The PDK used here is ASAP7 with modified .lib files: the timing, capacitance and power values were changed, while the .lef, .gds and wire RC files are unchanged. All results below are for the modified .lib, and differ from what the original PDK gives.

<file path="src/rtl/frame_capture_sequencer_if.sv">
// ============================================================================
// Module : frame_capture_sequencer_if
// Brief  : Mask-RAM write port and neural-net start/done handshake bundle.
// Rev    : 1.0
// ============================================================================
`default_nettype none

interface frame_capture_sequencer_if #(
  parameter int ADDR_BITS  = 11,
  parameter int CLASS_BITS = 3
);
  logic                  mask_we;
  logic [ADDR_BITS-1:0]  mask_addr;
  logic                  mask_bit;
  logic                  nn_start;
  logic                  nn_done;
  logic [CLASS_BITS-1:0] nn_class;

  modport master (
    output mask_we, mask_addr, mask_bit, nn_start,
    input  nn_done, nn_class
  );

  modport slave (
    input  mask_we, mask_addr, mask_bit, nn_start,
    output nn_done, nn_class
  );
endinterface

`default_nettype wire

</file>
<file path="src/rtl/frame_capture_sequencer.sv">
// ============================================================================
// Module : frame_capture_sequencer
// Brief  : Deserialises Pi bit-bang HSV pixels, writes a hand mask, then runs
//          the neural-net core once per frame and latches its class.
// Rev    : 1.0
// ============================================================================
`default_nettype none

module frame_capture_sequencer #(
  parameter int         WIDTH          = 40,
  parameter int         LENGTH         = 45,
  parameter int         ADDR_BITS      = 11,
  parameter int         CLASS_BITS     = 3,
  parameter logic [7:0] MIN_HUE        = 8'd0,
  parameter logic [7:0] MAX_HUE        = 8'd25,
  parameter logic [7:0] MIN_SAT        = 8'd40,
  parameter logic [7:0] MAX_SAT        = 8'd255,
  parameter logic [7:0] MIN_VAL        = 8'd60,
  parameter logic [7:0] MAX_VAL        = 8'd255,
  parameter int         TIMEOUT_CYCLES = 100000
) (
  input  wire logic                   fpga_clk,
  input  wire logic                   rst_n,
  input  wire logic                   pi_clk,
  input  wire logic                   data_in,
  input  wire logic                   write_enable,
  frame_capture_sequencer_if.master   bus,
  output logic [CLASS_BITS-1:0]       result,
  output logic                        result_valid,
  output logic [7:0]                  frame_count,
  output logic                        overrun,
  output logic                        timeout_err,
  output logic                        busy
);

  localparam int NPIX    = WIDTH * LENGTH;
  localparam int WD_BITS = $clog2(TIMEOUT_CYCLES + 1);

  localparam logic [1:0] S_IDLE      = 2'd0;
  localparam logic [1:0] S_CAPTURE   = 2'd1;
  localparam logic [1:0] S_INFER     = 2'd2;
  localparam logic [1:0] S_WAIT_DONE = 2'd3;

  logic [1:0]            state_q, state_d;
  logic [2:0]            pclk_sync_q;   // [0],[1] synchroniser, [2] previous sample
  logic [1:0]            data_sync_q;
  logic [1:0]            we_sync_q;
  logic [23:0]           hsv_q, hsv_d;
  logic [4:0]            bit_cnt_q, bit_cnt_d;
  logic [ADDR_BITS-1:0]  pixel_idx_q, pixel_idx_d;
  logic [WD_BITS-1:0]    wd_q, wd_d;
  logic [CLASS_BITS-1:0] result_q, result_d;
  logic                  result_valid_q, result_valid_d;
  logic [7:0]            frame_count_q, frame_count_d;
  logic                  overrun_q, overrun_d;
  logic                  timeout_err_q, timeout_err_d;

  logic w_edge, w_pix_done, w_last_pix, w_timeout, w_in_range;

  // Borrow-bit compares keep the bounds inclusive at 0 and 255.
  function automatic logic in_range(input logic [7:0] v, input logic [7:0] lo,
                                    input logic [7:0] hi);
    logic [8:0] below;
    logic [8:0] above;
    below = {1'b0, v} - {1'b0, lo};
    above = {1'b0, hi} - {1'b0, v};
    return ~below[8] & ~above[8];
  endfunction

  assign w_edge     = pclk_sync_q[1] & ~pclk_sync_q[2] & we_sync_q[1];
  assign w_pix_done = (state_q == S_CAPTURE) && (bit_cnt_q == 5'd24);
  assign w_last_pix = (pixel_idx_q == ADDR_BITS'(NPIX - 1));
  assign w_timeout  = (state_q == S_CAPTURE) && (wd_q == WD_BITS'(TIMEOUT_CYCLES));
  assign w_in_range = in_range(hsv_q[7:0], MIN_HUE, MAX_HUE)
                    & in_range(hsv_q[15:8], MIN_SAT, MAX_SAT)
                    & in_range(hsv_q[23:16], MIN_VAL, MAX_VAL);

  always_ff @(posedge fpga_clk or negedge rst_n) begin
    if (!rst_n) begin
      pclk_sync_q <= '0;
      data_sync_q <= '0;
      we_sync_q   <= '0;
    end else begin
      pclk_sync_q <= {pclk_sync_q[1:0], pi_clk};
      data_sync_q <= {data_sync_q[0], data_in};
      we_sync_q   <= {we_sync_q[0], write_enable};
    end
  end

  always_ff @(posedge fpga_clk or negedge rst_n) begin
    if (!rst_n) begin
      state_q <= S_IDLE;
    end else begin
      state_q <= state_d;
    end
  end

  always_comb begin
    state_d = state_q;
    unique case (state_q)
      S_IDLE:      if (w_edge) state_d = S_CAPTURE;
      S_CAPTURE: begin
        if (w_timeout)                    state_d = S_IDLE;
        else if (w_pix_done && w_last_pix) state_d = S_INFER;
      end
      S_INFER:     state_d = S_WAIT_DONE;
      S_WAIT_DONE: if (bus.nn_done) state_d = S_IDLE;
      default:     state_d = S_IDLE;
    endcase
  end

  always_comb begin
    hsv_d          = hsv_q;
    bit_cnt_d      = bit_cnt_q;
    pixel_idx_d    = pixel_idx_q;
    wd_d           = wd_q;
    result_d       = result_q;
    result_valid_d = result_valid_q;
    frame_count_d  = frame_count_q;
    overrun_d      = overrun_q;
    timeout_err_d  = timeout_err_q;
    unique case (state_q)
      S_IDLE, S_CAPTURE: begin
        wd_d = (state_q == S_CAPTURE && !w_edge) ? wd_q + WD_BITS'(1) : '0;
        if (w_timeout) begin
          hsv_d         = '0;
          bit_cnt_d     = '0;
          pixel_idx_d   = '0;
          wd_d          = '0;
          timeout_err_d = 1'b1;
        end else if (w_pix_done) begin
          bit_cnt_d   = '0;
          pixel_idx_d = w_last_pix ? '0 : pixel_idx_q + ADDR_BITS'(1);
        end else if (w_edge) begin
          hsv_d[bit_cnt_q] = data_sync_q[1];
          bit_cnt_d        = bit_cnt_q + 5'd1;
        end
      end
      S_INFER: begin
        result_valid_d = 1'b0;
        if (w_edge) overrun_d = 1'b1;
      end
      S_WAIT_DONE: begin
        if (w_edge) overrun_d = 1'b1;
        if (bus.nn_done) begin
          result_d       = bus.nn_class;
          result_valid_d = 1'b1;
          frame_count_d  = frame_count_q + 8'd1;
        end
      end
      default: ;
    endcase
  end

  always_ff @(posedge fpga_clk or negedge rst_n) begin
    if (!rst_n) begin
      hsv_q          <= '0;
      bit_cnt_q      <= '0;
      pixel_idx_q    <= '0;
      wd_q           <= '0;
      result_q       <= '0;
      result_valid_q <= 1'b0;
      frame_count_q  <= '0;
      overrun_q      <= 1'b0;
      timeout_err_q  <= 1'b0;
    end else begin
      hsv_q          <= hsv_d;
      bit_cnt_q      <= bit_cnt_d;
      pixel_idx_q    <= pixel_idx_d;
      wd_q           <= wd_d;
      result_q       <= result_d;
      result_valid_q <= result_valid_d;
      frame_count_q  <= frame_count_d;
      overrun_q      <= overrun_d;
      timeout_err_q  <= timeout_err_d;
    end
  end

  // Outputs decode from reset registers, so they all read 0 while rst_n is low.
  always_comb begin
    bus.mask_we   = w_pix_done;
    bus.mask_addr = pixel_idx_q;
    bus.mask_bit  = w_pix_done & w_in_range;
    bus.nn_start  = (state_q == S_INFER);
    busy          = (state_q == S_INFER) || (state_q == S_WAIT_DONE);
  end

  assign result       = result_q;
  assign result_valid = result_valid_q;
  assign frame_count  = frame_count_q;
  assign overrun      = overrun_q;
  assign timeout_err  = timeout_err_q;

endmodule

`default_nettype wire

</file>
<file path="src/flat_wrapper.sv">
// flat-port wrapper written by rule: the top's interface ports become plain ports
module frame_capture_sequencer_flat 
#(
  parameter int         WIDTH          = 40,
  parameter int         LENGTH         = 45,
  parameter int         ADDR_BITS      = 11,
  parameter int         CLASS_BITS     = 3,
  parameter logic [7:0] MIN_HUE        = 8'd0,
  parameter logic [7:0] MAX_HUE        = 8'd25,
  parameter logic [7:0] MIN_SAT        = 8'd40,
  parameter logic [7:0] MAX_SAT        = 8'd255,
  parameter logic [7:0] MIN_VAL        = 8'd60,
  parameter logic [7:0] MAX_VAL        = 8'd255,
  parameter int         TIMEOUT_CYCLES = 100000
)
  (fpga_clk, rst_n, pi_clk, data_in, write_enable, result, result_valid, frame_count, overrun, timeout_err, busy, bus_mask_we, bus_mask_addr, bus_mask_bit, bus_nn_start, bus_nn_done, bus_nn_class);
  frame_capture_sequencer_if #(.ADDR_BITS(ADDR_BITS), .CLASS_BITS(CLASS_BITS)) bus_i ();
  input  wire logic fpga_clk;
  input  wire logic rst_n;
  input  wire logic pi_clk;
  input  wire logic data_in;
  input  wire logic write_enable;
  output logic [CLASS_BITS-1:0] result;
  output logic result_valid;
  output logic [7:0] frame_count;
  output logic overrun;
  output logic timeout_err;
  output logic busy;
  output wire logic [$bits(bus_i.mask_we)-1:0] bus_mask_we;
  output wire logic [$bits(bus_i.mask_addr)-1:0] bus_mask_addr;
  output wire logic [$bits(bus_i.mask_bit)-1:0] bus_mask_bit;
  output wire logic [$bits(bus_i.nn_start)-1:0] bus_nn_start;
  input wire logic [$bits(bus_i.nn_done)-1:0] bus_nn_done;
  input wire logic [$bits(bus_i.nn_class)-1:0] bus_nn_class;
  assign bus_mask_we = bus_i.mask_we;
  assign bus_mask_addr = bus_i.mask_addr;
  assign bus_mask_bit = bus_i.mask_bit;
  assign bus_nn_start = bus_i.nn_start;
  assign bus_i.nn_done = bus_nn_done;
  assign bus_i.nn_class = bus_nn_class;
  frame_capture_sequencer #(.WIDTH(WIDTH), .LENGTH(LENGTH), .ADDR_BITS(ADDR_BITS), .CLASS_BITS(CLASS_BITS), .MIN_HUE(MIN_HUE), .MAX_HUE(MAX_HUE), .MIN_SAT(MIN_SAT), .MAX_SAT(MAX_SAT), .MIN_VAL(MIN_VAL), .MAX_VAL(MAX_VAL), .TIMEOUT_CYCLES(TIMEOUT_CYCLES)) u_core (.fpga_clk(fpga_clk), .rst_n(rst_n), .pi_clk(pi_clk), .data_in(data_in), .write_enable(write_enable), .bus(bus_i), .result(result), .result_valid(result_valid), .frame_count(frame_count), .overrun(overrun), .timeout_err(timeout_err), .busy(busy));
endmodule
</file>
<file path="config.mk">
export PLATFORM = asap7
export DESIGN_NAME = frame_capture_sequencer_flat
export DESIGN_NICKNAME = d
export VERILOG_FILES = /design/src/rtl/frame_capture_sequencer_if.sv /design/src/rtl/frame_capture_sequencer.sv /design/src/flat_wrapper.sv
export SDC_FILE = /design/constraint.sdc
export NUM_CORES = 1
export LEC_CHECK = 0
export BC_NLDM_LIB_FILES = /design/modified/asap7sc7p5t_AO_RVT_FF_nldm_211120.lib /design/modified/asap7sc7p5t_INVBUF_RVT_FF_nldm_220122.lib /design/modified/asap7sc7p5t_OA_RVT_FF_nldm_211120.lib /design/modified/asap7sc7p5t_SIMPLE_RVT_FF_nldm_211120.lib /design/modified/asap7sc7p5t_SEQ_RVT_FF_nldm_220123.lib
export BUFFER_PORTS_ARGS = -buffer_cell BUFx2_ASAP7_75t_R
export CAP_MARGIN = 10
export CELL_PAD_IN_SITES_DETAIL_PLACEMENT = 0
export CELL_PAD_IN_SITES_GLOBAL_PLACEMENT = 1
export CORE_ASPECT_RATIO = 1.75
export CORE_MARGIN = 1
export CORE_UTILIZATION = 38
export CORNER = BC
export CTS_CLUSTER_DIAMETER = 30
export DETAILED_ROUTE_END_ITERATION = 8
export PLACE_DENSITY = 0.68
export REMOVE_ABC_BUFFERS = 1
export SLEW_MARGIN = 15
export SYNTH_ARGS = -nofsm -noshare
export SYNTH_HDL_FRONTEND = slang
export SYNTH_SLANG_ARGS = --single-unit
</file>
<file path="constraint.sdc">
# times in ps, capacitances in fF
create_clock -name fpga_clk -period 530 [get_ports fpga_clk]
set_input_delay 106 -clock fpga_clk [delete_from_list [all_inputs] [get_ports fpga_clk]]
set_output_delay 106 -clock fpga_clk [all_outputs]
set_load 5 [all_outputs]
</file>
<file path="asap7_excerpts/config.mk">
# From asap7/config.mk (excerpt)
# The design's config.mk overrides what is set with ?=.
export DONT_USE_CELLS          = *x1p*_ASAP7* *xp*_ASAP7*
export DONT_USE_CELLS          += SDF* ICG*
export PLACE_DENSITY ?= 0.60
export MIN_ROUTING_LAYER       ?= M2
export MIN_CLK_ROUTING_LAYER   ?= M4
export MAX_ROUTING_LAYER       ?= M7
</file>
<file path="asap7_excerpts/tech.lef">
# From asap7/lef/asap7_tech_1x_201209.lef (excerpt)
LAYER M1
  TYPE ROUTING ;
  DIRECTION VERTICAL ;
  PITCH 0.036 ;
  WIDTH 0.018 ;
END M1
LAYER M2
  TYPE ROUTING ;
  DIRECTION HORIZONTAL ;
  WIDTH 0.018 ;
  PITCH 0.045 0.036 ;
END M2
LAYER M3
  TYPE ROUTING ;
  DIRECTION VERTICAL ;
  PITCH 0.036 ;
  WIDTH 0.018 ;
END M3
LAYER M4
  TYPE ROUTING ;
  DIRECTION HORIZONTAL ;
  PITCH 0.048 ;
  WIDTH 0.024 ;
END M4
LAYER M5
  TYPE ROUTING ;
  DIRECTION VERTICAL ;
  PITCH 0.048 ;
  WIDTH 0.024 ;
END M5
LAYER M6
  TYPE ROUTING ;
  DIRECTION HORIZONTAL ;
  PITCH 0.064 ;
  WIDTH 0.032 ;
END M6
LAYER M7
  TYPE ROUTING ;
  DIRECTION VERTICAL ;
  PITCH 0.064 ;
  WIDTH 0.032 ;
  TYPE ROUTING ;
  DIRECTION VERTICAL ;
END M7
# From asap7/lef/asap7sc7p5t_28_R_1x_220121a.lef (excerpt)
SITE asap7sc7p5t
  CLASS CORE ;
  SIZE 0.054 BY 0.270 ;
END asap7sc7p5t
</file>
<file path="asap7_excerpts/setRC.tcl">
# From asap7/setRC.tcl (excerpt)
# kohm/um and fF/um, for estimates until the routed wires are extracted.
set_layer_rc -layer M2 -resistance 4.62311E-02 -capacitance 1.84542E-01
set_layer_rc -layer M3 -resistance 3.63251E-02 -capacitance 1.53955E-01
set_layer_rc -layer M4 -resistance 2.03083E-02 -capacitance 1.89434E-01
set_layer_rc -layer M5 -resistance 1.93005E-02 -capacitance 1.71593E-01
set_layer_rc -layer M6 -resistance 1.18619E-02 -capacitance 1.76146E-01
set_layer_rc -layer M7 -resistance 1.25311E-02 -capacitance 1.47030E-01
set_wire_rc -signal -resistance 3.23151E-02 -capacitance 1.73323E-01
set_wire_rc -clock -resistance 5.13971E-02 -capacitance 1.44549E-01
</file>
<file path="asap7_excerpts/modified/cells.lib">
/* modified .lib (not the original values) */
/* An excerpt, not the whole library; the values are the modified ones that the flow read. It holds,
   for a selection of cell families, the type with the most total area after synthesis (run 1). It
   also covers part of the worst setup path after layout (run 1). Delay tables are given for some
   arcs of that path, cut to the rows and columns near its slews and loads. Further tables are
   examples, with their first few index points only. All files have the units and conditions of the
   first. Other cells, attributes and tables are omitted. */
/* /design/modified/asap7sc7p5t_AO_RVT_FF_nldm_211120.lib (modified) */
library (asap7sc7p5t_AO_RVT_FF_nldm_211120) {
  delay_model : table_lookup;
  capacitive_load_unit (1,ff);
  leakage_power_unit : "1pW";
  time_unit : "1ps";
  voltage_unit : "1V";
  input_threshold_pct_fall : 50;
  input_threshold_pct_rise : 50;
  nom_voltage : 0.77;
  output_threshold_pct_fall : 50;
  output_threshold_pct_rise : 50;
  slew_lower_threshold_pct_fall : 10;
  slew_lower_threshold_pct_rise : 10;
  slew_upper_threshold_pct_fall : 90;
  slew_upper_threshold_pct_rise : 90;
  lu_table_template (delay_template_7x7_x1) {
    variable_1 : input_net_transition;
    variable_2 : total_output_net_capacitance;
  }
  power_lut_template (power_template_7x7_x1) {
    variable_1 : input_transition_time;
    variable_2 : total_output_net_capacitance;
  }
  cell (AO21x1_ASAP7_75t_R) {
    area : 0.08748;
    leakage_power () {
      value : 48.3889;
    }
    pin (Y) {
      direction : output;
      function : "(A1 * A2) + (B)";
      timing () {
        related_pin : "A1";
        timing_sense : positive_unate;
        timing_type : combinational;
        cell_rise (delay_template_7x7_x1) {
          index_1 ("5, 10, 20");
          index_2 ("0.72, 1.44, 2.88");
          values ( \
            "10.7058, 12.6808, 16.2183", \
            "11.4681, 13.4463, 16.9791", \
            "12.7302, 14.7446, 18.315" \
          );
        }
      }
      internal_power () {
        related_pin : "B";
        when : "(!A1 * !A2)";
        rise_power (power_template_7x7_x1) {
          index_1 ("5, 10");
          index_2 ("0.72, 1.44, 2.88");
          values ( \
            "0.160686, 0.168246, 0.174801", \
            "0.152971, 0.159191, 0.165977" \
          );
        }
      }
    }
    pin (A1) {
      direction : input;
      capacitance : 0.489806;
      rise_capacitance : 0.489806;
      fall_capacitance : 0.483162;
    }
    pin (A2) {
      direction : input;
      capacitance : 0.500997;
      rise_capacitance : 0.500997;
      fall_capacitance : 0.500861;
    }
    pin (B) {
      direction : input;
      capacitance : 0.501226;
      rise_capacitance : 0.495186;
      fall_capacitance : 0.501226;
    }
  }
}
/* /design/modified/asap7sc7p5t_INVBUF_RVT_FF_nldm_220122.lib (modified) */
library (asap7sc7p5t_INVBUF_RVT_FF_nldm_211120) {
  lu_table_template (delay_template_7x7_x1) {
    variable_1 : input_net_transition;
    variable_2 : total_output_net_capacitance;
  }
  cell (BUFx2_ASAP7_75t_R) {
    area : 0.0729;
    leakage_power () {
      value : 37.4008;
    }
    pin (Y) {
      direction : output;
      function : "A";
      timing () {
        related_pin : "A";
        timing_sense : positive_unate;
        timing_type : combinational;
        cell_rise (delay_template_7x7_x1) {
          index_1 ("5, 10, 20");
          index_2 ("1.44, 2.88, 5.76");
          values ( \
            "16.1696, 19.0837, 24.2511", \
            "18.1125, 21.0192, 26.1897", \
            "21.5557, 24.4443, 29.6017" \
          );
        }
      }
    }
    pin (A) {
      direction : input;
      capacitance : 0.438552;
      rise_capacitance : 0.438552;
      fall_capacitance : 0.438297;
    }
  }
  cell (INVx1_ASAP7_75t_R) {
    area : 0.04374;
    leakage_power () {
      value : 22.5052;
    }
    pin (Y) {
      direction : output;
      function : "!A";
      timing () {
        related_pin : "A";
        timing_sense : negative_unate;
        timing_type : combinational;
        cell_rise (delay_template_7x7_x1) {
          index_1 ("5, 10");
          index_2 ("0.72, 1.44");
          values ( \
            "4.63325, 6.39499", \
            "5.95176, 7.89517" \
          );
        }
      }
    }
    pin (A) {
      direction : input;
      capacitance : 0.485438;
      rise_capacitance : 0.485411;
      fall_capacitance : 0.485438;
    }
  }
}
/* /design/modified/asap7sc7p5t_OA_RVT_FF_nldm_211120.lib (modified) */
library (asap7sc7p5t_OA_RVT_FF_nldm_211120) {
  lu_table_template (delay_template_7x7_x1) {
    variable_1 : input_net_transition;
    variable_2 : total_output_net_capacitance;
  }
  cell (OAI21x1_ASAP7_75t_R) {
    area : 0.11664;
    leakage_power () {
      value : 71.4282;
    }
    pin (Y) {
      direction : output;
      function : "(!A1 * !A2) + (!B)";
      timing () {
        related_pin : "A1";
        timing_sense : negative_unate;
        timing_type : combinational;
        cell_rise (delay_template_7x7_x1) {
          index_1 ("5, 10");
          index_2 ("0.72, 1.44, 2.88");
          values ( \
            "7.85282, 9.82624, 13.6444", \
            "9.40341, 11.3459, 15.1757" \
          );
        }
      }
    }
    pin (A1) {
      direction : input;
      capacitance : 0.917015;
      rise_capacitance : 0.917015;
      fall_capacitance : 0.906441;
    }
    pin (A2) {
      direction : input;
      capacitance : 0.798401;
      rise_capacitance : 0.797431;
      fall_capacitance : 0.798401;
    }
    pin (B) {
      direction : input;
      capacitance : 1.02038;
      rise_capacitance : 1.01992;
      fall_capacitance : 1.02038;
    }
  }
}
/* /design/modified/asap7sc7p5t_SIMPLE_RVT_FF_nldm_211120.lib (modified) */
library (asap7sc7p5t_SIMPLE_RVT_FF_nldm_250407) {
  lu_table_template (delay_template_7x7) {
    variable_1 : input_net_transition;
    variable_2 : total_output_net_capacitance;
  }
  power_lut_template (power_template_7x7) {
    variable_1 : input_transition_time;
    variable_2 : total_output_net_capacitance;
  }
  cell (AND2x2_ASAP7_75t_R) {
    area : 0.08748;
    pin (Y) {
      direction : output;
      function : "(A * B)";
      timing () {
        related_pin : "A";
        timing_sense : positive_unate;
        timing_type : combinational;
        cell_rise (delay_template_7x7) {
          index_1 ("20, 40, 80");
          index_2 ("1.44, 2.88, 5.76");
          values ( \
            "26.2507, 30.0576, 36.6068", \
            "30.0433, 33.9253, 40.5908", \
            "35.1602, 39.1679, 45.93" \
          );
        }
      }
    }
    pin (A) {
      direction : input;
      capacitance : 0.531595;
      rise_capacitance : 0.531595;
      fall_capacitance : 0.520982;
    }
    pin (B) {
      direction : input;
      capacitance : 0.54239;
      rise_capacitance : 0.541571;
      fall_capacitance : 0.54239;
    }
  }
  cell (AND3x1_ASAP7_75t_R) {
    area : 0.08748;
    cell_leakage_power : 34.8204;
    leakage_power () {
      value : 34.8204;
    }
    pin (Y) {
      direction : output;
      function : "(A * B * C)";
      internal_power () {
        related_pin : "C";
        rise_power (power_template_7x7) {
          index_1 ("5, 10, 20");
          index_2 ("0.72, 1.44, 2.88");
          values ( \
            "0.554051, 0.569097, 0.587254", \
            "0.537714, 0.552598, 0.570811", \
            "0.522556, 0.532293, 0.548517" \
          );
        }
      }
    }
    pin (A) {
      direction : input;
      capacitance : 0.614123;
      rise_capacitance : 0.613277;
      fall_capacitance : 0.614123;
    }
    pin (B) {
      direction : input;
      capacitance : 0.5757;
      rise_capacitance : 0.5757;
      fall_capacitance : 0.565199;
    }
    pin (C) {
      direction : input;
      capacitance : 0.606692;
      rise_capacitance : 0.606692;
      fall_capacitance : 0.595469;
    }
  }
  cell (NAND2x1_ASAP7_75t_R) {
    area : 0.08748;
    cell_leakage_power : 51.116;
    leakage_power () {
      value : 51.116;
    }
    pin (Y) {
      direction : output;
      function : "(!A) + (!B)";
      timing () {
        related_pin : "B";
        timing_sense : negative_unate;
        timing_type : combinational;
        cell_fall (delay_template_7x7) {
          index_1 ("20, 40");
          index_2 ("0.72, 1.44, 2.88");
          values ( \
            "8.58018, 11.3529, 15.7591", \
            "10.2758, 13.9968, 19.8252" \
          );
        }
      }
    }
    pin (A) {
      direction : input;
      capacitance : 1.07898;
      rise_capacitance : 1.07898;
      fall_capacitance : 1.04531;
    }
    pin (B) {
      direction : input;
      capacitance : 1.08055;
      rise_capacitance : 1.07894;
      fall_capacitance : 1.08055;
    }
  }
  cell (NOR2x1_ASAP7_75t_R) {
    area : 0.08748;
    cell_leakage_power : 35.7809;
    leakage_power () {
      value : 35.7809;
    }
    pin (Y) {
      direction : output;
      function : "(!A * !B)";
      timing () {
        related_pin : "A";
        timing_sense : negative_unate;
        timing_type : combinational;
        cell_rise (delay_template_7x7) {
          index_1 ("5, 10");
          index_2 ("0.72, 1.44");
          values ( \
            "5.83477, 7.45926", \
            "6.88282, 8.55916" \
          );
        }
      }
    }
    pin (A) {
      direction : input;
      capacitance : 1.05676;
      rise_capacitance : 1.02117;
      fall_capacitance : 1.05676;
    }
    pin (B) {
      direction : input;
      capacitance : 1.07106;
      rise_capacitance : 1.07106;
      fall_capacitance : 1.06916;
    }
  }
  cell (OR4x1_ASAP7_75t_R) {
    area : 0.10206;
    cell_leakage_power : 37.5596;
    leakage_power () {
      value : 37.5596;
    }
    pin (Y) {
      direction : output;
      function : "(A) + (B) + (C) + (D)";
      timing () {
        related_pin : "D";
        timing_sense : positive_unate;
        timing_type : combinational;
        cell_fall (delay_template_7x7) {
          index_1 ("10, 20, 40");
          index_2 ("2.88, 5.76, 11.52");
          values ( \
            "32.8345, 40.5197, 54.2135", \
            "34.303, 41.9742, 55.6833", \
            "36.7334, 44.4701, 58.195" \
          );
        }
      }
    }
    pin (A) {
      direction : input;
      capacitance : 0.525544;
      rise_capacitance : 0.525544;
      fall_capacitance : 0.524304;
    }
    pin (B) {
      direction : input;
      capacitance : 0.490916;
      rise_capacitance : 0.481715;
      fall_capacitance : 0.490916;
    }
    pin (C) {
      direction : input;
      capacitance : 0.489867;
      rise_capacitance : 0.479733;
      fall_capacitance : 0.489867;
    }
    pin (D) {
      direction : input;
      capacitance : 0.504354;
      rise_capacitance : 0.493336;
      fall_capacitance : 0.504354;
    }
  }
  cell (TIEHIx1_ASAP7_75t_R) {
    area : 0.04374;
    cell_leakage_power : 0.363235;
    leakage_power () {
      value : 0.363235;
    }
    pin (H) {
      direction : output;
      function : "1";
    }
  }
  cell (XNOR2x2_ASAP7_75t_R) {
    area : 0.16038;
    cell_leakage_power : 75.6389;
    leakage_power () {
      value : 75.6389;
    }
    pin (Y) {
      direction : output;
      function : "(A * B) + (!A * !B)";
      timing () {
        related_pin : "A";
        timing_sense : non_unate;
        timing_type : combinational;
        cell_rise (delay_template_7x7) {
          index_1 ("5, 10");
          index_2 ("1.44, 2.88, 5.76");
          values ( \
            "18.6618, 20.7024, 24.3662", \
            "19.7016, 21.7472, 25.4072" \
          );
        }
      }
    }
    pin (A) {
      direction : input;
      capacitance : 1.04977;
      rise_capacitance : 1.04356;
      fall_capacitance : 1.04977;
    }
    pin (B) {
      direction : input;
      capacitance : 0.98391;
      rise_capacitance : 0.98391;
      fall_capacitance : 0.89067;
    }
  }
}
/* /design/modified/asap7sc7p5t_SEQ_RVT_FF_nldm_220123.lib (modified) */
library (asap7sc7p5t_SEQ_RVT_FF_nldm_220123) {
  lu_table_template (delay_template_7x7) {
    variable_1 : input_net_transition;
    variable_2 : total_output_net_capacitance;
  }
  power_lut_template (passive_power_template_7x1) {
    variable_1 : input_transition_time;
  }
  cell (DFFASRHQNx1_ASAP7_75t_R) {
    area : 0.37908;
    leakage_power () {
      value : 131.563;
    }
    pin (QN) {
      direction : output;
      function : "IQN";
      timing () {
        related_pin : "CLK";
        timing_sense : non_unate;
        timing_type : rising_edge;
        cell_rise (delay_template_7x7) {
          index_1 ("20, 40");
          index_2 ("5.76, 11.52, 23.04");
          values ( \
            "65.0377, 82.851, 116.027", \
            "69.2795, 87.0856, 120.282" \
          );
        }
      }
    }
    pin (CLK) {
      direction : input;
      capacitance : 0.447805;
      rise_capacitance : 0.447805;
      fall_capacitance : 0.447633;
      internal_power () {
        when : "(!D * !RESETN * !SETN * !QN)";
        rise_power (passive_power_template_7x1) {
          index_1 ("5, 10");
          values ( \
            "0.44154, 0.435151" \
          );
        }
      }
    }
    pin (D) {
      direction : input;
      capacitance : 0.554852;
      rise_capacitance : 0.554852;
      fall_capacitance : 0.552255;
    }
    pin (RESETN) {
      direction : input;
      capacitance : 0.714589;
      rise_capacitance : 0.714589;
      fall_capacitance : 0.71227;
    }
    pin (SETN) {
      direction : input;
      capacitance : 1.03637;
      rise_capacitance : 1.03428;
      fall_capacitance : 1.03637;
    }
    ff (IQN,IQNN) {
      clear : "!SETN";
      clocked_on : "CLK";
      next_state : "!D";
      preset : "!RESETN";
    }
  }
}
</file>
Results with the modified .lib:
== Yosys cells after proc, flatten, opt, wreduce, memory -nomap -nowiden ==
Index checks and enable logic that the tools add are counted.
Word-level totals
  register bits after elaboration: 80
  input bits: 9
  output and inout bits: 29
  logic and storage cells: 90
Cells by class
  $add $sub $neg: 9
  order comparisons: 2
  eq/ne operators: 10
  multiplexer cells: 21
  bitwise logic cells: 13
  reduce and logical (&&, ||, !) cells: 22
Operators by type and width (number)
  $mux 24: 3
  $mux 17: 2
  $mux 11: 3
  $bwmux 24: 1
  $sub 8x6->9 const B: 2
  $sub 8x8->9 const A: 2
  $add 17x1->17 const B: 1
  $eq 17x17->1 const B: 1
  $mux 5: 3
  $reduce_and 2->1: 6
  $add 11x1->11 const B: 1
  $eq 11x11->1 const B: 1
  $sub 5x8->9 const A: 1
  $add 8x1->8 const B: 1
  $mux 2: 4
  $pmux 2 s4: 1
  $and 1x1->1: 7
  $lt 5x6->1 const B: 1
  $not 1->1: 6
  $reduce_and 3->1: 2
  $reduce_bool 2->1: 3
  $add 5x1->5 const B: 1
  $demux 1 s5: 1
  $eq 5x5->1 const B: 1
  other kinds (14): 22

== Depth between registers and ports, before layout ==
Gate-level depths: netlist (run 1).
  depth in word-level cells: 8
  depth in mapped cells: 10
  depth with buffers taken out: 7

== Worst setup path before layout (run 1) ==
Ideal clock, no wire load.
  path type: register to output
  start point: reg u_core.bit_cnt_q[1]
  end point: out bus_mask_bit
  arrival time: 197.7 ps
  data required time: 424.0 ps
  slack: 226.3 ps
  cell stages (with the launch flop): 8
  buffers on the path: 2
  cell sequence: DFFASRHQNx1 -> BUFx2 -> AND2x2 -> NAND2x1 -> OR4x1 -> BUFx3 -> OR4x1 -> INVx1
Between the ends
  word-level cells in the longest chain between the ends: 3
Ends and longest elaborated chain
  from (decl): RTL line frame_capture_sequencer.sv:49  | logic [4:0] bit_cnt_q, bit_cnt_d;
  from (signal assigned): RTL line frame_capture_sequencer.sv:168  | bit_cnt_q <= bit_cnt_d;
  $eq 5x5->1: RTL line frame_capture_sequencer.sv:71  | assign w_pix_done = (state_q == S_CAPTURE) && (bit_cnt_q == 5'd24);
  $logic_and 1x1->1: RTL line frame_capture_sequencer.sv:71
  $and 1x1->1: RTL line frame_capture_sequencer.sv:183  | bus.mask_bit = w_pix_done & w_in_range;
  to (decl): RTL line flat_wrapper.sv:31  | output wire logic [$bits(bus_i.mask_bit)-1:0] bus_mask_bit;
No other way between the ends.

== Worst setup path after layout (run 1) ==
  start point: reg u_core.bit_cnt_q[0]
  end point: out bus_mask_bit
Same word-level chain as after synthesis.

== Use of the excerpt's cells after synthesis (run 1) ==
Instances and area
  DFFASRHQNx1: number 74, total area 28.052 um^2
  AND3x1: number 34, total area 2.974 um^2
  AO21x1: number 33, total area 2.887 um^2
  INVx1: number 64, total area 2.799 um^2
  NAND2x1: number 24, total area 2.100 um^2
  OAI21x1: number 18, total area 2.100 um^2
  XNOR2x2: number 13, total area 2.085 um^2
  OR4x1: number 17, total area 1.735 um^2
  AND2x2: number 17, total area 1.487 um^2
  BUFx2: number 20, total area 1.458 um^2
  NOR2x1: number 16, total area 1.400 um^2
  TIEHIx1: number 1, total area 0.044 um^2
  other types (25): number 113, total area 12.641 um^2
  all cells: number 444, total area 61.761 um^2

== Cell delays on the worst setup path of the routed design (run 1) ==
Extracted parasitics: loads include the wires, and delays are computed at the effective capacitance, not at the whole load.
Launch
  path type: register to output
  clock arrival at the launching flip-flop: 58.0 ps
Arc by arc
  DFFASRHQNx1: arc CLK to QN, edges rise to rise, input wire delay 0.0 ps, input transition 21.6 ps, load 7.57 fF, arc delay 70.8 ps, arrival at the output 128.7 ps
  AND2x2: arc A to Y, edges rise to rise, input wire delay 0.3 ps, input transition 60.2 ps, load 5.05 fF, arc delay 41.5 ps, arrival at the output 170.5 ps
  NAND2x1: arc B to Y, edges rise to fall, input wire delay 0.5 ps, input transition 30.6 ps, load 0.55 fF, arc delay 8.7 ps, arrival at the output 179.6 ps
  OR4x1: arc D to Y, edges fall to fall, input wire delay 0.0 ps, input transition 13.7 ps, load 9.15 fF, arc delay 48.3 ps, arrival at the output 228.0 ps
  OR4x1: arc A to Y, edges fall to fall, input wire delay 0.3 ps, input transition 53.2 ps, load 0.64 fF, arc delay 31.4 ps, arrival at the output 259.8 ps
  INVx1: arc A to Y, edges fall to rise, input wire delay 0.0 ps, input transition 9.8 ps, load 0.60 fF, arc delay 5.6 ps, arrival at the output 265.4 ps
  BUFx2: arc A to Y, edges rise to rise, input wire delay 0.1 ps, input transition 6.1 ps, load 5.18 fF, arc delay 23.4 ps, arrival at the output 288.8 ps
End of the path
  arrival time: 289.3 ps
  data required time: 424.0 ps
  slack: 134.7 ps

Results with the modified .lib:
==> results of run 1 <==
==> power by group through the flow <==
| stage | clock [mW] | sequential [mW] | combinational [mW] |
|---|---|---|---|
| global route | 0.160 | 0.261 | 0.141 |
| global placement | 0 | 0.265 | 0.132 |
| detailed placement | 0 | 0.266 | 0.133 |
| finish | 0.151 | 0.259 | 0.134 |
| floorplan | 0 | 0.260 | 0.113 |
| CTS | 0.153 | 0.259 | 0.134 |
==> how the worst max path moves through the flow <==
stage,cells after the start,end,slack [ps],from
after floorplan,5,bus_mask_bit,228,u_core.bit_cnt_q[0]
after CTS,6,bus_mask_bit,134,u_core.bit_cnt_q[0]
after global placement,6,bus_mask_bit,202,u_core.bit_cnt_q[0]
final,6,bus_mask_bit,135,u_core.bit_cnt_q[0]
after detailed placement,6,bus_mask_bit,202,u_core.bit_cnt_q[0]
after global routing,6,bus_mask_bit,124,u_core.bit_cnt_q[0]
==> cell families after synthesis <==
group / Yosys count / share of synthesized area, %
flops: 74 / 45.4
xor+xnor: 13 / 3.38
other cells: 1 / 0.0708
compound gates: 101 / 18.0
buf+inv: 94 / 8.69
simple gates: 161 / 24.4
==> cells in the mapped netlist (2+ instances only) <==
cell / n
XNOR2x2: 13
BUFx3: 4
OAI21x1: 18
NOR2x1: 16
AND4x1: 10
AO32x1: 7
AO21x1: 33
NAND2x1: 24
OA211x2: 9
AO221x1: 3
OR2x2: 10
DFFASRHQNx1: 74
OR4x2: 4
BUFx6f: 4
AND4x2: 2
OA21x2: 14
OR3x1: 16
AOI211x1: 3
AOI21x1: 5
OAI22x1: 8
INVx1: 64
OR5x1: 4
AND2x2: 17
AND3x1: 34
OR4x1: 17
BUFx2: 20
==> flip-flops by register name, indices dropped and copies added, names as in the netlist <==
name and count:
u_core.result_valid 1, u_core.bus.mask_addr 11, u_core.pclk_sync_q 3, u_core.result 3
u_core.wd_q 17, u_core.hsv_q 18, u_core.we_sync_q 2, u_core.timeout_err 1
u_core.data_sync_q 2, u_core.state_q 2, u_core.frame_count 8, u_core.overrun 1
u_core.bit_cnt_q 5
==> per-layer routing <==
metal	vias to the layer above	part of all wire [%]	wire length (µm)
M4	42	5.0	65
M3	185	58	744
M2	2479	34	437
M7	-	0	0
M5	0	3.3	43
M1	1631	-	-
M6	0	0	0
==> per-stage QoR <==
stage	power [mW]	setup slack (ps)
final	0.544	135
after global routing	0.563	124
after CTS	0.546	134
after detailed placement	0.399	202
after global placement	0.397	202
after floorplan	0.373	228
==> layout make-up <==
class	count	area (µm²)
flip-flops and latches	74	28.1
fillers	849	89.1
clock inverters	6	0.904
well taps	124	3.62
tie cells	74	3.24
multi-input cells	275	28.3
inverters	65	2.86
repair buffers	39	2.87
clock buffers	10	1.02
==> worst reg2reg max path, stage delays in order, from the launching register on <==
cell and delay [ps]:
DFFASRHQNx1 61, AND4x1 50, AND3x1 36, AND4x2 69, OA211x2 33, XNOR2x2 19, AND2x2 20
==> layout by cell type, fill, tap and decap left out, drive strengths merged <==
cell        n
NAND3       1
OR5         4
OR3        18
OAI21      18
CKINVDC     1
BUF        49
AOI21       5
AO21       33
OR2        11
AO32        7
AND2       17
AOI211      3
OR4        21
AO22        1
OAI22       8
XNOR2      13
NAND2      24
AND4       12
TIEHI      74
OA21       14
AO221       3
DFFASRHQN  74
OA211       9
AND3       34
NOR3        1
NOR2       17
INV        70
AND5        1
==> flow_metrics.tcl, run 1 <==
set metrics [dict create \
    path_cells "AND2x2 > NAND2x1 > OR4x1 > OR4x1 > INVx1 > BUFx2" \
    grt_usage_pct 7.33 \
    grt.busiest_layer "M3" \
    crit_fanout 13 \
    place_area_um2 68.9 \
    p_clk_share_pct 27.7 \
    p_per_area_nw_per_um2 7680 \
    core.rowCount 62 \
    wl_per_cell_um 1.93 \
    power.internal_uw 367 \
    final_layout_size_suffix_gt1_share_pct 23.8 \
    cts_resized 0 \
    core-area_um2 160 \
    grt_pass1_vias 4122 \
    final.min_clock_period_ps 395 \
    critPathRequiredTime_ps 424 \
    clock_skew_ps 5.29 \
    hold_depth 1 \
    status "completed" \
    hold_path_class "reg2reg" \
    ios 38 \
    num_vias 4337 \
    synth_area_um2 61.8 \
    async_flop_share_pct 100 \
    hold_viol_final 0 \
    yosys.area.top_type_share_pct 45.4 \
    grtUsagem4_pct 1.61 \
    utilization_pct 44.3 \
    dp_cells 651 \
    grt-ovfl-total 0 \
    cts_root_buffer "BUFx4" \
    critical-path-max-stage-delay_ps 71 \
    slew-limit-headroom_pct 47.4 \
    num_antenna_cells 0 \
    ys.flop_type "DFFASRHQNx1" \
    rsz0062_at_grt "no" \
    reg2reg_depth 6 \
    finalSetupViolCount 0 \
    synthTopCellsByArea "DFFASRHQNx1 45%, AND3x1 4.8%, AO21x1 4.7%, INVx1 4.5%, NAND2x1 3.4%" \
    portBuffers 37 \
    leakage_nw 21.0 \
    min_from "u_core.pclk_sync_q[0]" \
    drv_cap 0 \
    p_switching_uw 178 \
    drt-pass1-iter-count 4 \
    yosysTopAreaCell "DFFASRHQNx1" \
    gp_congestion 0.557 \
    hold-path-endpoint "u_core.pclk_sync_q[1]" \
    clk_pin_slew_ps 25 \
    nNetsFinal 547 \
    grt_max_degree 45 \
    cts_buffer_depth 2 \
    fmax_mhz 2530 \
    hpwl_um 960 \
    area_growth_pct 14.7 \
    worstMarginPinSlew_ps 168 \
    combPwrFrac_pct 24.7 \
    avgSynthCellArea_um2 0.139 \
    h-tree-depth 3 \
    fin_crit_sh_pct 74.6 \
    drv_slew 0 \
    synth.ff_latch_count 74 \
    synth_cell_type_count 37 \
    postRouteAntennaNets 0 \
    cp-start-kind "flop" \
    fin_area_um2 70.9 \
    drtIter0Drc 117 \
    cp-end-kind "output port" \
    dieArea_um2 220 \
    layout.cells.non_filler 667 \
    post-cts-setup-buffers 0 \
    crit_buf_inv 2 \
    clock_latency_ps 61 \
    cp_common_cell "OR4x1" \
    peakVddDrop_mv 1.73 \
    crit_type "reg2out" \
    vias_per_cell 6.50 \
    cts_hold_buf 0 \
    critPathTopFamily "simple AND/OR/NAND/NOR gates" \
    cts_buffers 9 \
    r2r_slack_ps 231 \
    fin_tns_setup_ps 0 \
    die_h_um 18.9 \
    ys_seq_area_share_pct 45.4 \
    seqPwrFrac_pct 47.6 \
    slowest_stage "DFFASRHQNx1" \
    reg2reg_from "u_core.wd_q[3]" \
    critPathArrivalTime_ps 289 \
    drc 0 \
    switching_share_pct 32.6 \
    cts_tree "done" \
    synth-warning-count 1 \
    use_m3_pct 16.8 \
    reg2reg_to "u_core.bus.mask_addr[10]" \
    timing.hold.ws_ps 31.7 \
    initial_utilization_pct 38.6 \
    m2_usage_pct 14.5 \
    die_w_um 11.6 \
    synth_cells 444 \
    grt_pass1_wl_um 2060 \
    cts.sink_count 74 \
    wl_um 1290 \
]
Power figures use the tool's default switching activity.
==> inputs of run 2 (changes only) <==
==> constraint.sdc (replaced) <==
# times in ps, capacitances in fF
create_clock -name fpga_clk -period 367 [get_ports fpga_clk]
set_input_delay 73.4 -clock fpga_clk [delete_from_list [all_inputs] [get_ports fpga_clk]]
set_output_delay 73.4 -clock fpga_clk [all_outputs]
set_load 5 [all_outputs]
Results with the modified .lib:
==> run 2 against run 1 <==
Compared with the run above: routed wire length increased by 0.16%; die area is the same; via count is 2.8% lower; setup slack worse by 110 ps; register-to-register slack got worse by 160 ps; core utilization about the same; global-route usage up 0.14 points; first-iteration DRC count fell by 20%; cell area about the same; non-clock buffer count increased by 3; sequential power grew 44%; critical path type unchanged; critical endpoint unchanged.
==> flow_metrics.tcl, run 2 (same netlist as run 1, synthesis figures left out) <==
set metrics [dict create \
    h-tree-depth 3 \
    fin_area_um2 70.9 \
    hold_depth 1 \
    core.rowCount 62 \
    reg2reg_depth 6 \
    cts_buffers 9 \
    num_antenna_cells 0 \
    drtIter0Drc 94 \
    ff_latch_area_um2 28.1 \
    cts.sink_count 74 \
    setup_slack_ps 20.5 \
    path_cells "AND2x2 > NAND2x1 > OR4x2 > OR4x1 > INVx1 > BUFx2" \
    dp_slack_ps 70.2 \
    clock_skew_ps 3.85 \
    num_vias 4216 \
    hold_path_class "in2reg" \
    largest_reg_flops 18 \
    clock_latency_ps 60 \
    drc 0 \
    cts_buffer_depth 2 \
    grt_pass1_vias 4190 \
    cp-start-kind "flop" \
    clk_pin_slew_ps 23 \
    slew-limit-headroom_pct 64.4 \
    rsz0062_at_grt "no" \
    grt_usage_pct 7.47 \
    fin_tns_setup_ps 0 \
    critPathTopFamily "simple AND/OR/NAND/NOR gates" \
    layout_common_cells "74 x DFFASRHQNx1, 74 x TIEHIx1, 64 x INVx1" \
    cts_root_buffer "BUFx4" \
    die_w_um 11.6 \
    fmax_mhz 2890 \
    wl_per_cell_um 1.93 \
    grt_pass1_wl_um 2070 \
    hold_viol_final 0 \
    multi_input_area_um2 28.3 \
    grt_max_degree 49 \
    area_growth_pct 14.8 \
    dp_cells 652 \
    layout.cells.non_filler 670 \
    critPathRequiredTime_ps 294 \
    peakVddDrop_mv 2.82 \
    drv_slew 0 \
    die_h_um 18.9 \
    leakage_nw 21.1 \
    finalSetupViolCount 0 \
    final_layout_size_suffix_gt1_share_pct 24.4 \
    wl_um 1290 \
    fin_crit_sh_pct 94.4 \
    crit_type "reg2out" \
    gp_congestion 0.556 \
    status "completed" \
    vias_per_cell 6.29 \
    core-area_um2 160 \
    worstSetupPathDepth 6 \
    drv_cap 0 \
    dieArea_um2 220 \
    critical-path-max-stage-delay_ps 61 \
    cp-end-kind "output port" \
    utilization_pct 44.3 \
    final.min_clock_period_ps 347 \
    crit_fanout 13 \
    worstMarginPinSlew_ps 114 \
    place_area_um2 69.1 \
    critPathArrivalTime_ps 273 \
    p_per_area_nw_per_um2 11000 \
    fillerInstances 871 \
    crit_buf_inv 2 \
    portBuffers 37 \
    slowest_stage "DFFASRHQNx1" \
    cts_hold_buf 0 \
    postRouteAntennaNets 0 \
    nNetsFinal 550 \
    ios 38 \
    hpwl_um 979 \
    top_register "u_core.hsv_q" \
    drt-pass1-iter-count 4 \
    initial_utilization_pct 38.6 \
    cts_tree "done" \
    timing.hold.ws_ps 11.4 \
    grt-ovfl-total 0 \
    power.total_uw 779 \
]
-- run 2: cell count changes in the layout (fill, tap and decap cells not counted), sizes merged --
cell | before | now
BUF | 49 | 52
CKINVDC | 1 | 0
INV | 70 | 71
-- run 2: path summary, 6_finish.rpt --
path                                      from  slack [ps]                 endpoint
max in group asynchronous                rst_n         254         u_core.result[0]
max                        u_core.bit_cnt_q[1]          20             bus_mask_bit
max reg2reg                     u_core.wd_q[3]          70  u_core.bus.mask_addr[9]
min in group asynchronous                rst_n          26         u_core.hsv_q[19]
min                               write_enable          11      u_core.we_sync_q[0]
min reg2reg                u_core.we_sync_q[0]          32      u_core.we_sync_q[1]
-- run 2: where the power goes --
group | switching (mW) | internal, mW
sequential | 0.0403 | 0.332
clock | 0.108 | 0.101
combinational | 0.103 | 0.0946
total | 0.251 | 0.528
-- run 2: what timing repair did --
action	in CTS	in global routing
setup buffers	0	2
setup endpoints to repair	0	2
gates resized for setup	0	1
-- run 2: routing by layer --
metal	GRT usage (%)	routed length, µm	part of all wire (%)	vias up
M1	-	-	-	1637
M2	13.8	435	34	2401
M3	17.6	757	59	136
M4	1.65	53	4.1	42
M5	2.93	44	3.4	0
M6	0	0	0	0
M7	0	0	0	-
-- run 2: layout make-up --
class	count	share of cell area, %
Tie cell	74	4.57
Clock inverter	6	0.843
Multi-Input combinational cell	275	39.9
Sequential cell	74	39.6
Clock buffer	10	1.44
Inverter	65	4.03
Timing Repair Buffer	42	4.50
Tap cell	124	5.10
==> inputs of run 3 (changes only) <==
--- a/config.mk
+++ b/config.mk
@@ -14,6 +14,7 @@
 export CORE_MARGIN = 1
 export CORE_UTILIZATION = 38
 export CORNER = BC
+export CTS_BUF_LIST = BUFx16f_ASAP7_75t_R
 export CTS_CLUSTER_DIAMETER = 30
 export DETAILED_ROUTE_END_ITERATION = 8
 export PLACE_DENSITY = 0.68
Results with the modified .lib:
==> run 3 against run 2 <==
Compared with the run above: core utilization grew 1.1 points; via count grew 1.7%; routed wire length shrank 0.39%; global-route usage is essentially flat; first-iteration DRC count grew 11%.
==> flow_metrics.tcl, run 3 (same netlist as run 1, synthesis figures left out) <==
set metrics [dict create \
    cp_common_cell "OR4x1" \
    final.min_clock_period_ps 347 \
    timing.hold.ws_ps 27.9 \
    crit_fanout 13 \
    crit_end "bus_mask_bit" \
    die_h_um 18.9 \
    leakage_nw 22.0 \
    portBuffers 37 \
    crit_buf_inv 2 \
    drv_cap 0 \
    hold_viol_final 0 \
    path_cells "AND2x2 > NAND2x1 > OR4x1 > OR4x1 > INVx1 > BUFx2" \
    reg2reg_from "u_core.bit_cnt_q[0]" \
    cts_hold_buf 0 \
    crit_path_start "u_core.bit_cnt_q[0]" \
    grt_pass1_vias 4185 \
    critPathRequiredTime_ps 294 \
    r2r_slack_ps 68 \
    rsz0062_at_grt "no" \
    critPathArrivalTime_ps 274 \
    cp-end-kind "output port" \
    status "completed" \
    cts.sink_count 74 \
    clk_pin_slew_ps 11 \
    wl_per_cell_um 1.93 \
    cts_buffers 9 \
    ios 38 \
    post-cts-setup-buffers 0 \
    crit_type "reg2out" \
    worstSetupPathDepth 6 \
    cts_tree "done" \
    fmax_mhz 2880 \
    reg2reg_to "u_core.bit_cnt_q[4]" \
    vias_per_cell 6.42 \
    wl_um 1290 \
    cts_buffer_depth 2 \
    area_growth_pct 17.6 \
    num_antenna_cells 0 \
    critPathTopFamily "simple AND/OR/NAND/NOR gates" \
    num_vias 4287 \
    finalSetupViolCount 0 \
    top_register "u_core.hsv_q" \
    p_per_area_nw_per_um2 13800 \
    core.rowCount 62 \
    reg2reg_depth 7 \
    fin_crit_sh_pct 94.5 \
    grt_pass1_wl_um 2070 \
    drtIter0Drc 104 \
    cts_root_buffer "BUFx16f" \
    grt_max_degree 49 \
    clock_skew_ps 3.83 \
    clock_latency_ps 46 \
    grt_usage_pct 7.43 \
    layout_common_cells "74 x DFFASRHQNx1, 74 x TIEHIx1, 65 x INVx1" \
    drc 0 \
    peakVddDrop_mv 4.44 \
    fin_tns_setup_ps 0 \
    initial_utilization_pct 38.6 \
    nNetsFinal 548 \
    utilization_pct 45.4 \
    final_layout_size_suffix_gt1_share_pct 23.7 \
    slowest_stage "DFFASRHQNx1" \
    dieArea_um2 220 \
    slew-limit-headroom_pct 64.0 \
    hpwl_um 979 \
    gp_congestion 0.556 \
    postRouteAntennaNets 0 \
    hold_path_class "in2reg" \
    core-area_um2 160 \
    drv_slew 0 \
    drt-pass1-iter-count 3 \
    grt-ovfl-total 0 \
    die_w_um 11.6 \
    h-tree-depth 3 \
    worstMarginPinSlew_ps 115 \
    cp-start-kind "flop" \
    cts_resized 0 \
    largest_reg_flops 18 \
    critical-path-max-stage-delay_ps 68 \
]
-- run 3: per-stage QoR --
stage	std cells	area [µm²]	setup slack (ps)	power, mW
floorplan	488	62.4	90.1	0.539
global placement	652	69.1	71.8	0.573
detailed placement	652	69.1	70.2	0.575
CTS	668	72.6	19.0	1.00
global route	668	72.6	10.2	1.03
finish	668	72.6	20.0	1.00
-- run 3: layout make-up --
class / instances / area (µm²)
Clock inverter: 7 / 0.642
Timing Repair Buffer: 40 / 3.02
Tap cell: 124 / 3.62
Fill cell: 861 / 87.4
Tie cell: 74 / 3.24
Clock buffer: 9 / 2.89
Multi-Input combinational cell: 275 / 28.3
Sequential cell: 74 / 28.1
Inverter: 65 / 2.86
-- run 3: how the worst min path moves through the flow --
| stage | start | to | depth (start not counted) | slack (ps) |
|---|---|---|---|---|
| 2_1_floorplan | u_core.data_sync_q[0] | u_core.data_sync_q[1] | 1 | 31 |
| 3_3_place_gp | u_core.we_sync_q[0] | u_core.we_sync_q[1] | 1 | 32 |
| 3_5_place_dp | u_core.we_sync_q[0] | u_core.we_sync_q[1] | 1 | 32 |
| 4_1_cts | pi_clk | u_core.pclk_sync_q[0] | 1 | 25 |
| 5_1_grt | write_enable | u_core.we_sync_q[0] | 1 | 25 |
| 6_report | write_enable | u_core.we_sync_q[0] | 1 | 28 |
-- run 3: per-layer routing --
metal  up-vias  track usage, %  wire length [µm]
M7           -               0                 0
M1        1633               -                 -
M4          41            1.55                52
M3         146            17.6               752
M5           0            2.66                43
M6           0               0                 0
M2        2467            13.9               439
-- run 3: power breakdown --
| group | internal, mW | leakage (nW) | switching [mW] |
|---|---|---|---|
| clock network | 0.303 | 1.60 | 0.127 |
| registers | 0.335 | 5.52 | 0.0425 |
| logic | 0.0915 | 14.9 | 0.100 |
| total | 0.730 | 22.0 | 0.270 |
